$ cat src/rtl/loader_pkg.sv
// Shared types and constants for the instruction loader.
// The CSUM state is always declared; it is only reachable when LOADER_CHECKSUM_EN is defined.
package loader_pkg;

    typedef enum logic [2:0] {
        HDR_HI,
        HDR_LO,
        DATA,
        CSUM,
        RUN,
        ERR
    } loaderStateT;

    localparam int HDR_BYTES      = 2;
    localparam int BYTES_PER_WORD = 4;

endpackage

$ cat src/rtl/ins_word_assembler.sv
// Packs accepted payload bytes MSB-first into 32-bit words.
// The running XOR of payload bytes exists only when LOADER_CHECKSUM_EN is defined.
module ins_word_assembler
    import loader_pkg::*;
(
    input  logic        i_clk,
    input  logic        i_rst,
    input  logic        i_clear,
    input  logic        i_valid,
    input  logic [7:0]  i_byte,
    output logic [31:0] o_word,
    output logic        o_wordDone
`ifdef LOADER_CHECKSUM_EN
    ,
    output logic [7:0]  o_xor
`endif
);

    localparam int IDX_W = $clog2(BYTES_PER_WORD);

    logic [IDX_W-1:0] r_byteIdx;
    logic [23:0]      r_shift;

    // Only the first three bytes are staged; the fourth is combined directly
    // so the finished word is available in the cycle its last byte arrives.
    assign o_wordDone = i_valid && (r_byteIdx == IDX_W'(BYTES_PER_WORD - 1));
    assign o_word     = {r_shift, i_byte};

    always_ff @(posedge i_clk) begin
        if (i_rst || i_clear) begin
            r_byteIdx <= '0;
            r_shift   <= '0;
        end else if (i_valid) begin
            r_byteIdx <= r_byteIdx + IDX_W'(1);
            r_shift   <= {r_shift[15:0], i_byte};
        end
    end

`ifdef LOADER_CHECKSUM_EN
    logic [7:0] r_xor;

    assign o_xor = r_xor;

    always_ff @(posedge i_clk) begin
        if (i_rst || i_clear) begin
            r_xor <= '0;
        end else if (i_valid) begin
            r_xor <= r_xor ^ i_byte;
        end
    end
`endif

endmodule

$ cat src/rtl/ins_loader.sv
// Byte-stream program loader feeding instruction memory; holds the core in reset until loaded.
// Define LOADER_CHECKSUM_EN to require a trailing XOR checksum byte after the payload.
module ins_loader
    import loader_pkg::*;
#(
    parameter int unsigned MAX_WORDS = 256
) (
    input  logic        CLK,
    input  logic        RST,
    input  logic [7:0]  in_data,
    input  logic        in_valid,
    output logic        in_ready,
    input  logic        LOAD,
    output logic [31:0] W_Ins,
    output logic        WE,
    output logic [31:0] W_Addr,
    output logic        CPU_RST,
    output logic        DONE,
    output logic        ERROR,
    output logic [15:0] LOADED
);

    localparam int IDXW = $clog2(MAX_WORDS + 1);

`ifdef LOADER_CHECKSUM_EN
    localparam loaderStateT PAYLOAD_END = CSUM;
`else
    localparam loaderStateT PAYLOAD_END = RUN;
`endif

    loaderStateT     r_state;
    loaderStateT     w_stateNext;
    logic [7:0]      r_nHi;
    logic [15:0]     r_n;
    logic [IDXW-1:0] r_wordIdx;
    logic [IDXW-1:0] w_idxNext;
    logic [31:0]     r_wIns;
    logic [31:0]     r_wAddr;
    logic            r_we;

    logic            w_inReady;
    logic            w_xfer;
    logic            w_restart;
    logic            w_asmValid;
    logic [15:0]     w_nFull;
    logic [31:0]     w_word;
    logic            w_wordDone;
`ifdef LOADER_CHECKSUM_EN
    logic [7:0]      w_xor;
`endif

    assign w_inReady  = !RST && ((r_state == HDR_HI) || (r_state == HDR_LO) ||
                                 (r_state == DATA)   || (r_state == CSUM));
    assign w_xfer     = in_valid && w_inReady;
    assign w_asmValid = w_xfer && (r_state == DATA);
    assign w_nFull    = {r_nHi, in_data};
    assign w_idxNext  = r_wordIdx + IDXW'(1);

    ins_word_assembler u_assembler (
        .i_clk      (CLK),
        .i_rst      (RST),
        .i_clear    (w_restart),
        .i_valid    (w_asmValid),
        .i_byte     (in_data),
        .o_word     (w_word),
        .o_wordDone (w_wordDone)
`ifdef LOADER_CHECKSUM_EN
        ,
        .o_xor      (w_xor)
`endif
    );

    always_comb begin
        w_stateNext = r_state;
        w_restart   = 1'b0;
        case (r_state)
            HDR_HI: begin
                if (w_xfer) w_stateNext = HDR_LO;
            end
            HDR_LO: begin
                if (w_xfer) begin
                    if (32'(w_nFull) > MAX_WORDS) w_stateNext = ERR;
                    else if (w_nFull == 16'd0)    w_stateNext = PAYLOAD_END;
                    else                          w_stateNext = DATA;
                end
            end
            DATA: begin
                if (w_wordDone && (16'(w_idxNext) == r_n)) w_stateNext = PAYLOAD_END;
            end
`ifdef LOADER_CHECKSUM_EN
            CSUM: begin
                if (w_xfer) w_stateNext = (in_data == w_xor) ? RUN : ERR;
            end
`endif
            RUN, ERR: begin
                if (LOAD) begin
                    w_restart   = 1'b1;
                    w_stateNext = HDR_HI;
                end
            end
            default: w_stateNext = HDR_HI;
        endcase
    end

    // WE is delayed one cycle behind the completing byte, so the address
    // captured here is the index before it advances.
    always_ff @(posedge CLK) begin
        if (RST) begin
            r_state   <= HDR_HI;
            r_nHi     <= '0;
            r_n       <= '0;
            r_wordIdx <= '0;
            r_wIns    <= '0;
            r_wAddr   <= '0;
            r_we      <= 1'b0;
        end else begin
            r_state <= w_stateNext;
            r_we    <= w_wordDone;
            if ((r_state == HDR_HI) && w_xfer) r_nHi <= in_data;
            if ((r_state == HDR_LO) && w_xfer) r_n   <= w_nFull;
            if (w_restart) begin
                r_wordIdx <= '0;
            end else if (w_wordDone) begin
                r_wordIdx <= w_idxNext;
                r_wIns    <= w_word;
                r_wAddr   <= 32'({r_wordIdx, 2'b00});
            end
        end
    end

    assign in_ready = w_inReady;
    assign W_Ins    = r_wIns;
    assign WE       = r_we;
    assign W_Addr   = r_wAddr;
    assign CPU_RST  = (r_state != RUN);
    assign DONE     = (r_state == RUN);
    assign ERROR    = (r_state == ERR);
    assign LOADED   = 16'(r_wordIdx);

endmodule
$ cat config.mk
export PLATFORM = asap7
export DESIGN_NAME = ins_loader
export DESIGN_NICKNAME = d
export VERILOG_FILES = /design/src/rtl/loader_pkg.sv /design/src/rtl/ins_word_assembler.sv /design/src/rtl/ins_loader.sv
export SDC_FILE = /design/constraint.sdc
export NUM_CORES = 1
export LEC_CHECK = 0
export ABC_AREA = 1
export BUFFER_PORTS_ARGS = -buffer_cell BUFx2_ASAP7_75t_R
export CAP_MARGIN = 40
export CORE_MARGIN = 1
export CORE_UTILIZATION = 62
export CORNER = TC
export CTS_BUF_LIST = BUFx8_ASAP7_75t_R
export CTS_CLUSTER_DIAMETER = 40
export DETAILED_ROUTE_END_ITERATION = 8
export HOLD_SLACK_MARGIN = 10.0
export PLACE_DENSITY = 0.95
export SETUP_SLACK_MARGIN = 40.0
export SLEW_MARGIN = 20
export SYNTH_ARGS = -nofsm -noshare
export SYNTH_HDL_FRONTEND = slang
export SYNTH_SLANG_ARGS = --single-unit
export TNS_END_PERCENT = 10
$ cat constraint.sdc
# times in ps, capacitances in fF
create_clock -name CLK -period 610 [get_ports CLK]
set_input_delay 91.5 -clock CLK [delete_from_list [all_inputs] [get_ports CLK]]
set_output_delay 91.5 -clock CLK [all_outputs]
set_load 1 [all_outputs]
==> metrics list, run 1 <==
- Via total after detailed routing: 4659
* Post-CTS setup buffers: 0
- In this run, distinct cell masters in the synthesized netlist total 29.
* Synth-to-Final Area Change: 10.4%
* Max_slew headroom: ~38%
* Minimum clock period after layout: approximately 390 ps
- Max-cap violations in this run came to 0.
* Critical path buffer and inverter count: 3
- Remaining design rule violation count: 0
- The synthesized design contains approximately 100 register bits.
- Final antenna diode count: 0
- In the detailed route, the total length drawn on M4 is ~130 µm.
- The filler cells instantiated in the layout total 475.
- Synthesis produced a netlist whose cell count is 560.
* Kind of end point of the critical path: register
- Power Dens Cells: ~5600 mW/mm²
* Post-detailed-placement half-perimeter wirelength: just under 900 µm
* Switching fraction of total power: between 20 and 30%
* Leakage power figure: around 76 nW
* Net load switching power: ~0.12 mW
* Post-route standard cell area excluding fillers: a little under 80 µm²
* Routed len/inst: between 1.5 and 2 µm
- Fin Clk Skew: between 5 and 6 ps
- Aggregate routed wire length: around 1200 µm
- Most frequent cells in the layout: DFFHQNx1, INVx1, BUFx2
- On the critical path the largest part of the delay comes from simple AND/OR/NAND/NOR gates.
* Total design power: between 0.4 and 0.5 mW
- Placer congestion estimate: 0.535
- Ranked by total cell area, the synthesized netlist is headed by DFFHQNx1, OA21x2, INVx1, BUFx2, NAND2x1.
* Commonest non-fill, non-tap cell in the layout: DFFHQNx1
- Setup repair after global routing missed its margin: no
- Combinational logic burns between 10% and 20% of the power.
- After the first detailed-routing iteration, the DRC count stood at between 70 and 80.
* Die Wd: approximately 13 µm
- Number of detailed-routing iterations run before antenna repair: 3
- Across the VDD grid, the largest voltage drop is 3160 µV.
- In this design, the critical path's most frequently occurring cell is INVx1.
- Routed length on M2: around 460 µm
- Number of nets with antenna violations after routing: 0
- Final-stage net count: between 600 and 700
- Top Ports: 97
* Cell taking the most area after synthesis: DFFHQNx1
* Area share of the largest cell type after synthesis: roughly 44%
- Summing all placed instances gives a cell area of about 74 µm².
- Slowest cell on crit path: NOR3x1
- Buffers inserted to repair hold after CTS numbered 0.
- The first global-routing pass estimated roughly 2000 µm of wire.
- Clock power frac: around a third
- Of the available clock period, the critical path in the final layout requires between 60% and 70%.
- In this run the deepest clock path goes through 2 buffers.
- The root buffer cell chosen for the clock tree is BUFx8.
- Of the cells placed in the final design, the portion with a size suffix greater than 1 is about a third.
- Maximum fanout encountered on the critical timing path: 41
- Walking the worst path, the cells encountered are INVx1 > NAND3x1 > NOR3x1 > INVx1 > BUFx3 > AND3x1 > AO21x1.
- Maximum number of pins on one net before global-route repair: between 40 and 50
- Cell internal power was estimated by the tool at 0.311 mW.
- STA puts the critical path data required time at roughly 660 ps.
* Routed wire length on M3: 612 µm
- Share of synthesized flip-flops with an asynchronous set or reset: 0%
- At the pin with the least slew margin, the transition time is 199 ps.
- Accumulated negative setup slack: 0 ps
* Category of the critical setup timing path: register to register
* Via density per instance: roughly 6.7
- Clock latency on the worst-skew pair, taken at its later pin, is approximately 58 ps.
- In this run, flip-flops and latches consume 51.9% of the power.
- Derived from the worst setup path, the maximum achievable clock frequency is ~2.5 GHz.
* Final-report max-slew violation count: 0
* Post-cts sizing count: 0
- WP data arrival: around 440 ps
* Vert. Die Dim: 12.6 µm
* Total CTS buffers: 9
- Clock net sink count: approximately 100
- Grt ovf: 0
- STA classifies the critical path startpoint as a register.
* Initial cell density of the core: between 60 and 70%
* GRT Resource Usage Total: a little under a tenth
* Htree depth: 3
* Largest incremental delay on the critical path: 84 ps
- Final setup violation count: 0
- Core outline area: 108 µm²
- The initialized floorplan defines 38 standard-cell rows.
* Syn_area_per_cell: approximately 0.12 µm²
- Primary flip-flop cell chosen by synthesis mapping: DFFHQNx1
- Syn Std Cell Area: 69.6 µm²
- The path class of the tightest hold or removal check is register to register.
- For this run, the number of Yosys warnings is 1.
- TritonCTS clock tree: built
- Sequential elements use around 44% of the synthesized area.
* Fin. Hold Viols: 0
* Number of global-route vias before repair: 4375
- The flow ran to the end, and the final reports show no timing, DRC or antenna violations.
- Clock-pin slew was measured on the worst setup and hold paths at 20 ps.
* Port buffer count: 66
- Die Area: around 160 µm²
- Worst hold margin: around 52 ps
## cell type report
class | count | area, µm² | area share, %
Tie cell | 30 | 1.31 | 1.71
Tap cell | 76 | 2.22 | 2.88
Inverter | 101 | 4.49 | 5.85
Clock buffer | 11 | 1.92 | 2.51
Multi-Input combinational cell | 293 | 30.1 | 39.2
Clock inverter | 5 | 0.583 | 0.759
Sequential cell | 104 | 30.3 | 39.5
Timing Repair Buffer | 75 | 5.83 | 7.59
## power by group through the flow
stage               Combinational (mW)  Sequential [mW]  Clock, mW
detailed placement              0.0638            0.230          0
CTS                             0.0643            0.222      0.141
floorplan                       0.0613            0.228          0
global placement                0.0627            0.230          0
global route                    0.0688            0.222      0.146
finish                          0.0656            0.222      0.141
## cells by family after synthesis
kind of cell	count (synthesis)	synth area share (%)
other	1	0.0629
buffers and inverters	162	13.0
XOR/XNOR	11	2.54
AO/OA/AOI/OAI	168	25.2
flip-flops	104	43.6
AND/OR/NAND/NOR	114	15.6
## layer usage
metal | part of all wire [%] | track usage (%)
M4 | 11 | 3.40
M7 | 0 | 0
M6 | 0 | 0
M3 | 49 | 18.6
M2 | 37 | 21.3
M5 | 3.2 | 2.67
## path summary, 6_finish.rpt
kind                            from                      end  slack, ps  cells past startpoint
max                       r_state[1]                W_Ins[12]        216                      7
min          u_assembler.r_shift[16]  u_assembler.r_shift[16]         52                      1
max reg2reg               r_state[1]                W_Ins[12]        216                      7
min reg2reg  u_assembler.r_shift[16]  u_assembler.r_shift[16]         52                      1
## synthesized netlist by cell type (all sizes together), types with 8 or more instances
| cell type | instances |
|---|---|
| DFFHQN | 104 |
| XOR2 | 8 |
| INV | 101 |
| OA211 | 24 |
| AO32 | 8 |
| AOI21 | 23 |
| BUF | 61 |
| OA21 | 63 |
| AO21 | 41 |
| OAI21 | 8 |
| NAND2 | 48 |
| AND3 | 26 |
| NOR2 | 23 |
## through the flow
stage	instances	utilization (%)	worst slack, ps
final	695	71.1	216
after global routing	695	71.1	197
after CTS	691	70.6	222
after detailed placement	675	68.2	184
after global placement	675	68.2	191
after floorplan	589	-	310
## worst reg2reg max path, stage by stage, from the launching register on
cell,delay (ps)
DFFHQNx1,68
INVx1,27
NAND3x1,39
NOR3x1,85
INVx1,31
BUFx3,60
AND3x1,58
AO21x1,18
## sequential cells by signal, summed over array words and instances (netlist names)
name / cells
W_Addr: 9
r_wordIdx: 9
W_Ins: 32
r_state: 3
r_n: 16
WE: 1
r_nHi: 8
u_assembler.r_byteIdx: 2
u_assembler.r_shift: 24
(Power assumes the default switching activity.)
==> run 2: changes to the inputs <==
--- a/config.mk
+++ b/config.mk
@@ -5,17 +5,17 @@
 export SDC_FILE = /design/constraint.sdc
 export NUM_CORES = 1
 export LEC_CHECK = 0
-export ABC_AREA = 1
+export ABC_AREA = 0
 export BUFFER_PORTS_ARGS = -buffer_cell BUFx2_ASAP7_75t_R
 export CAP_MARGIN = 40
 export CORE_MARGIN = 1
-export CORE_UTILIZATION = 62
+export CORE_UTILIZATION = 58
 export CORNER = TC
 export CTS_BUF_LIST = BUFx8_ASAP7_75t_R
 export CTS_CLUSTER_DIAMETER = 40
 export DETAILED_ROUTE_END_ITERATION = 8
 export HOLD_SLACK_MARGIN = 10.0
-export PLACE_DENSITY = 0.95
+export PLACE_DENSITY = 0.92
 export SETUP_SLACK_MARGIN = 40.0
 export SLEW_MARGIN = 20
 export SYNTH_ARGS = -nofsm -noshare
==> constraint.sdc (replaced) <==
# times in ps, capacitances in fF
create_clock -name CLK -period 380 [get_ports CLK]
set_input_delay 57 -clock CLK [delete_from_list [all_inputs] [get_ports CLK]]
set_output_delay 57 -clock CLK [all_outputs]
set_load 1 [all_outputs]
==> metrics list, run 2 <==
* Number of instances in the synthesized netlist: 536 (was 560)
- The maximum cell stage delay along the critical path was 70 ps (was 84 ps).
- The final number of hold-violating endpoints is 0 (unchanged).
- Most common cell in the netlist: DFFHQNx1 (unchanged)
* FF-to-FF setup slack: 57 ps (was 216 ps)
* Cells along the critical path: INVx2 > OR5x1 > OR3x1 > INVx2 > BUFx6f > NAND2x1 > AO21x1 > OAI21x1 (was INVx1 > NAND3x1 > NOR3x1 > INVx1 > BUFx3 > AND3x1 > AO21x1)
- Result of the run: finished, final reports clean (unchanged)
- Required arrival time at the worst endpoint: 420 ps (was 656 ps)
- Final-report max-slew violation count: 0 (unchanged)
- Buffer type at the clock tree root: BUFx8 (unchanged)
- The number of library cell types mapped by synthesis was 29 (unchanged).
- Setup repair after global routing missed its margin: no (unchanged).
- Initial detailed-routing violation count: 193 (was 72)
- The number of global-route vias before repair was 4221 (was 4375).
- Number of cells traversed by the worst register-to-register path: 8 (was 7)
* Routed len/inst: 1.77 µm (was 1.78 µm)
- The die span in y came to 12.9 µm (was 12.6 µm).
- Worst hold margin: 20.8 ps (was 52.2 ps)
* Count of warnings emitted by yosys: 1 (unchanged)
- Type of the most critical hold path: primary input to register (was register to register)
- Flip-flop count of the largest register, all copies and words added: 32 (unchanged)
- The layout overhead on the synthesized area was 9.74% (was 10.4%).
- Die Area: 166 µm² (was 159 µm²)
- Top Ports: 97 (unchanged)
- Number of nets with antenna violations after routing: 0 (unchanged)
- The classification of the worst setup path was register to register (unchanged).
* Total CTS buffers: 9 (unchanged)
- The total area of sequential cells was 30.3 µm² (unchanged).
- Top cells by area, synth: DFFHQNx1, OA211x2, NAND2x1, BUFx2, INVx1 (was DFFHQNx1, OA21x2, INVx1, BUFx2, NAND2x1)
- Skew-Pair Late Insertion Delay: 55 ps (was 58 ps)
- WL M4: 144 µm (was 130 µm)
- Clock net sink count: 104 (unchanged)
* GRT Resource Usage Total: 8.60% (was 9.41%)
* Leakage power figure: 73.8 nW (was 75.6 nW)
- Start of the worst register-to-register path: r_state[0] (was r_state[1])
- The critical path endpoint category is a register (unchanged).
* Share of synthesized flip-flops with an asynchronous set or reset: 0% (unchanged)
- Routed wire length on M3: 559 µm (was 612 µm)
- The most prevalent standard cell on the critical path was INVx2 (was INVx1).
- The wire length of the first global-routing pass was 1880 µm (was 2020 µm).
- Maximum VDD drop: 4740 µV (was 3160 µV)
* TritonCTS clock tree: built (unchanged)
- The share of the core filled with cells came to 66.1% (was 71.1%).
- The final global-route overflow total was 0 (unchanged).
- The number of max-cap violations was 0 (unchanged).
* Commonest cells post-synth: DFFHQNx1, OA211x2, NAND2x1, INVx1, BUFx2 (was DFFHQNx1, INVx1, OA21x2, BUFx2, NAND2x1)
- Power Dens Cells: 7790 mW/mm² (was 5570 mW/mm²)
* Cell taking the most area after synthesis: DFFHQNx1 (unchanged)
- The deepest level of the CTS H-tree came to 3 (unchanged).
- The hold path endpoint is W_Addr[9] (was u_assembler.r_shift[16]).
- Share of synthesized area occupied by flip-flops and latches: 44.2% (was 43.6%)
* Maximum number of pins on one net before global-route repair: 67 (was 42)
- Port buffer count: 66 (unchanged)
- The total iterations of the first detailed-routing run is 4 (was 3).
- Area share of the largest cell type after synthesis: 44.2% (was 43.6%)
* Layout cell share with drive strength beyond 1: 37.3% (was 33.0%)
- The fill cell instance count of the final layout is 572 (was 475).
- The total routed wirelength was 1170 µm (was 1240 µm).
- The most common cell after layout, fill and taps aside is DFFHQNx1 (unchanged).
* Placer congestion estimate: 0.546 (was 0.535)
* Initial cell density of the core: 60.3% (was 64.4%)
* Hold bufs inserted after CTS: 0 (unchanged)
- The placeable core region is 114 µm² (was 108 µm²).
- Via total after detailed routing: 4532 (was 4659)
- The wire length on M2 is 425 µm (was 456 µm).
- The time the worst path needs with I/O delays and setup was 323 ps (was 394 ps).
- Most frequent cells in the layout: DFFHQNx1, OA211x2, NAND2x1 (was DFFHQNx1, INVx1, BUFx2).
- The count of unresolved DRC violations after routing is 0 (unchanged).
- Placed inst area: 72.3 µm² (was 73.7 µm²)
* Post-detailed-placement half-perimeter wirelength: 817 µm (was 882 µm)
- The diode insertion count for antenna repair was 0 (unchanged).
- Final setup violation count: 0 (unchanged)
* RR Endpoint: r_wordIdx[1] (was W_Ins[12])
- The total number of placement rows came to 39 (was 38).
* Maximum number of buffers from clock root to sink: 2 (unchanged)
- The mean area per synthesized cell was 0.128 µm² (was 0.124 µm²).
- Peak Freq: 3.10 GHz (was 2.54 GHz)
* Clock-pin slew on the worst setup and hold paths: 19 ps (was 20 ps)
- Die Wd: 12.9 µm (was 12.6 µm)
- Slew at the pin closest to its max-slew limit: 158 ps (was 199 ps)
- Worst Min Path Start: RST (was u_assembler.r_shift[16])
* Maximum fanout encountered on the critical timing path: 53 (was 41)
- Accumulated negative setup slack: 0 ps (unchanged)
- Post-route standard cell area excluding fillers: 75.2 µm² (was 76.8 µm²)
* Slowest cell on crit path: DFFHQNx1 (was NOR3x1)
- The worst slew margin relative to its limit came to 50.6% (was 37.8%).
* Syn Std Cell Area: 68.5 µm² (was 69.6 µm²)
- Fin Clk Skew: 3.50 ps (was 5.93 ps)
- The nature of the critical path startpoint was a register (unchanged).
- The number of instances on the worst hold path is 2 (was 1).
* Multi-input logic area: 29.3 µm² (was 30.1 µm²)
- Final-stage net count: 594 (was 626)
- #FFs+latches synth: 104 (unchanged)
- The share of the clock period used by the worst path after layout was 85.0% (was 64.6%).
* Primary flip-flop cell chosen by synthesis mapping: DFFHQNx1 (unchanged)
* WP data arrival: 363 ps (was 440 ps)
* Via density per instance: 6.82 (was 6.70)
-- run 2: changes by cell type after synthesis, moves of 5 or more --
| cell | change |
|---|---|
| AND3x1 | -17 |
| AO21x1 | -29 |
| AO32x1 | -5 |
| AOI21x1 | -22 |
| BUFx3 | +9 |
| INVx1 | -15 |
| NAND2x1 | +41 |
| NOR2x1 | -18 |
| OA211x2 | +65 |
| OA21x2 | -59 |
| OR2x2 | +12 |
| OR3x1 | +9 |
| XNOR2x2 | +8 |
| XOR2x2 | -6 |
-- run 2: area by class of cell --
class | instances | area share [%]
repair buffers | 74 | 7.44
clock inverters | 6 | 1.22
multi-input cells | 279 | 39.0
inverters | 84 | 4.92
flip-flops and latches | 104 | 40.3
well taps | 78 | 3.02
tie cells | 30 | 1.74
clock buffers | 10 | 2.33
-- run 2: kinds of logic (layout without fill, tap and decap cells) --
kind of cell,Yosys count,after routing,synth area share (%)
flip-flops,104,104,44.2
AND/OR/NAND/NOR,143,143,19.2
AO/OA/AOI/OAI,123,123,20.6
other,1,30,0.0638
buffers and inverters,152,174,12.9
XOR/XNOR,13,13,3.04
-- run 2: routing by layer --
metal	part of all wire, %	global-route usage (%)
M6	0	0
M3	48	16.9
M4	12	3.04
M2	36	19.1
M7	0	0
M5	3.8	3.14
-- run 2: power breakdown --
| group | internal, mW | total (mW) | switching [mW] | leakage (nW) |
|---|---|---|---|---|
| Sequential | 0.330 | 0.335 | 0.00518 | 22.8 |
| Combinational | 0.0179 | 0.0397 | 0.0218 | 48.0 |
| Clock | 0.0974 | 0.211 | 0.114 | 2.95 |
-- run 2: timing repair --
action                     in CTS  in global routing
resized for setup               0                  2
setup buffers                   0                  2
setup endpoints to repair       0                  5
-- run 2: critical path: cells and delay by family, from the launching register on --
kind                   cells  cell delay (ps)
AO/OA/AOI/OAI              2               40
buffers and inverters      3               76
flip-flops                 1               70
AND/OR/NAND/NOR            3              117
-- run 2: how the worst max path moves through the flow --
stage / slack, ps / cells after the start / start / endpoint
final: 57 / 8 / r_state[0] / r_wordIdx[1]
after global routing: 41 / 8 / r_state[0] / r_wordIdx[1]
after CTS: 45 / 7 / r_state[2] / r_wordIdx[7]
after detailed placement: 49 / 8 / r_state[2] / r_wordIdx[1]
after global placement: 58 / 8 / r_state[2] / r_wordIdx[1]
after floorplan: 65 / 8 / r_state[2] / W_Ins[3]
-- run 2: per-stage QoR --
step	cells	setup slack (ps)	total power, mW
floorplan	565	65.2	0.384
global placement	647	57.5	0.385
detailed placement	647	49.2	0.386
CTS	663	45.4	0.585
global route	665	40.8	0.597
finish	665	57.0	0.586
==> run 3: changes to the inputs <==
--- a/config.mk
+++ b/config.mk
@@ -9,13 +9,13 @@
 export BUFFER_PORTS_ARGS = -buffer_cell BUFx2_ASAP7_75t_R
 export CAP_MARGIN = 40
 export CORE_MARGIN = 1
-export CORE_UTILIZATION = 58
+export CORE_UTILIZATION = 52
 export CORNER = TC
 export CTS_BUF_LIST = BUFx8_ASAP7_75t_R
 export CTS_CLUSTER_DIAMETER = 40
 export DETAILED_ROUTE_END_ITERATION = 8
 export HOLD_SLACK_MARGIN = 10.0
-export PLACE_DENSITY = 0.92
+export PLACE_DENSITY = 0.87
 export SETUP_SLACK_MARGIN = 40.0
 export SLEW_MARGIN = 20
 export SYNTH_ARGS = -nofsm -noshare
==> constraint.sdc (replaced) <==
# times in ps, capacitances in fF
create_clock -name CLK -period 280 [get_ports CLK]
set_input_delay 42 -clock CLK [delete_from_list [all_inputs] [get_ports CLK]]
set_output_delay 42 -clock CLK [all_outputs]
set_load 1 [all_outputs]
==> metrics list, run 3 (synthesis results as in run 2) <==
- The final global-route overflow total came to 0 (unchanged).
- Minimum clock period after layout: 288 ps (was 323 ps)
- Register area: 30.3 µm² (about the same)
* Synth-to-Final Area Change: 20.4% (was 9.74%)
* GRT Resource Usage Total: 9.19% (was 8.60%)
- The final design instance area without fill was 82.5 µm² (was 75.2 µm²).
- The clock network latency to the later pin of the worst-skew pair was 57 ps (was 55 ps).
- The number of flip-flops in the largest register is 32 (unchanged).
- Number of global-route vias before repair: 4488 (was 4221)
* WL M4: 138 µm (was 144 µm)
* Kind of end point of the critical path: register (unchanged)
- TritonCTS clock tree: built (unchanged)
- Final-stage net count: 638 (was 594)
* Category of the critical setup timing path: register to register (unchanged)
- The detailed router's first-iteration violation count was 145 (was 193).
- The worst-case vdd ir drop is 4360 µV (was 4740 µV).
- The number of slew-limit violations in the final report was 0 (unchanged).
* Remaining design rule violation count: 0 (unchanged)
* Fin. Hold Viols: 0 (unchanged)
- Maximum number of buffers from clock root to sink: 2 (unchanged)
- The footprint of the multi-input gates was 31.6 µm² (was 29.3 µm²).
- The data required time at the worst endpoint is 324 ps (was 420 ps).
- Number of detailed-routing iterations run before antenna repair: 6 (was 4)
* Initial cell density of the core: 52.8% (was 60.3%)
- The number of top-level pins is 97 (unchanged).
* Htree depth: 3 (unchanged)
- The largest net degree at the start of global routing is 67 (unchanged).
* Critical path launch point type: register (unchanged)
- Die Area: 182 µm² (was 166 µm²)
- The total power after layout came to 0.795 mW (was 0.586 mW).
- Post-detailed-placement half-perimeter wirelength: 919 µm (was 817 µm)
- The detailed-route vias per instance was 6.65 (was 6.82).
* Worst hold margin: 16.5 ps (was 20.8 ps)
- Placed inst area: 75.5 µm² (was 72.3 µm²)
- Final-layout fill cell count: 591 (was 572)
- Port buffer count: 66 (unchanged)
- Setup repair after global routing missed its margin: yes (was no).
- Result of the run: finished, violations left (was finished, final reports clean).
* Routed len/inst: 1.89 µm (was 1.77 µm)
* Routed length on M2: 482 µm (was 425 µm)
* Placer congestion estimate: 0.540 (was 0.546)
- Slew at the pin closest to its max-slew limit: 128 ps (was 158 ps)
- WP data arrival: 332 ps (was 363 ps)
* Vert. Die Dim: 13.5 µm (was 12.9 µm)
* Global-route wire length before repair: 2140 µm (was 1880 µm)
- Layout cell share with drive strength beyond 1: 48.1% (was 37.3%)
- The final reports fail on setup timing.
- The count of clock tree sinks was 104 (unchanged).
- The total leakage power is 91.3 nW (was 73.8 nW).
- The clock-pin slew reported for the worst setup and hold paths after clock tree synthesis is 19 ps (about the same).
- The share of the clock period used by the worst path after layout was 103% (was 85.0%).
- Most frequent cells in the layout: DFFHQNx1, OA211x2, INVx1 (was DFFHQNx1, OA211x2, NAND2x1)
* Peak Freq: 3.47 GHz (was 3.10 GHz)
- The hold buffer count at cts is 0 (unchanged).
* Buffer type at the clock tree root: BUFx8 (unchanged)
* Maximum fanout encountered on the critical timing path: 6 (was 53)
- The most common cell after layout, fill and taps aside is DFFHQNx1 (unchanged).
- The path category of the worst min-delay check was primary input to register (unchanged).
- The worst slew margin relative to its limit came to 59.9% (was 50.6%).
* Slack of the critical path: -8.21 ps (was 57.0 ps)
* Fin Clk Skew: 4.25 ps (was 3.50 ps)
- The power density over cell area came to 9640 mW/mm² (was 7790 mW/mm²).
* Num rows: 42 (was 39)
- Via total after detailed routing: 4751 (was 4532)
- The total M3 wirelength after detailed routing was 684 µm (was 559 µm).
- The total routed wirelength came to 1350 µm (was 1170 µm).
- The diode insertion count for antenna repair is 0 (unchanged).
- Die Wd: 13.5 µm (was 12.9 µm)
- Number of nets with antenna violations after routing: 0 (unchanged)
- Total CTS buffers: 9 (unchanged)
* Core outline area: 130 µm² (was 114 µm²)
- Max-capacitance violation count: 0 (unchanged)
* Final setup violation count: 6 (was 0)
[run 3: changes by cell type in the layout (fill, tap and decap cells not counted), sizes merged]
cell     before  now
CKINVDC       2    0
BUF          84  126
INV          88   91
[run 3: layout make-up]
type                       count  area share [%]
inverter                      84            4.58
sequential                   104            36.8
clock inverter                 6           0.671
tie                           30            1.59
tap                           84            2.97
multi-input combinational    279            38.3
clock buffer                   9            1.91
timing repair buffer         117            13.1
timing repair inverter         1           0.141
[run 3: final timing paths]
path,start,end,slack (ps),cells after the start
max,r_wordIdx[1],r_state[2],-8,6
min,RST,W_Addr[7],17,3
max reg2reg,r_wordIdx[1],r_state[2],-8,6
min reg2reg,W_Addr[7],W_Addr[7],59,1
[run 3: through the flow]
stage | setup WS [ps] | util, % | setup TNS (ps) | instances
floorplan | -28.8 | - | -890 | 565
global placement | -6.78 | 58.2 | -118 | 684
detailed placement | -10.5 | 58.2 | -203 | 684
CTS | -1.39 | 63.1 | -1.39 | 708
global route | -12.6 | 63.6 | -131 | 714
finish | -8.21 | 63.6 | -20.0 | 714
[run 3: timing repair]
item	CTS	global route
gates resized for setup	68	4
setup buffers	5	6
pin swaps	57	36
cloned	4	0
setup endpoints to repair	105	105
[run 3: worst max-delay path, stage by stage, from the launching register on]
cell      delay (ps)
DFFHQNx1          71
OR3x1             49
XNOR2x2           34
AND4x1            31
AND5x2            37
AO21x1            24
OA211x2           30
[run 3: layer usage]
metal | track usage, % | part of all wire (%)
M4 | 3.09 | 10
M7 | 0 | 0
M6 | 0 | 0
M5 | 2.72 | 3.4
M3 | 19.0 | 51
M2 | 20.0 | 36
[run 3: where the power goes]
group          switching [mW]  total [mW]  internal [mW]
sequential            0.00714       0.454          0.447
combinational          0.0323      0.0622         0.0299
clock                   0.158       0.279          0.121
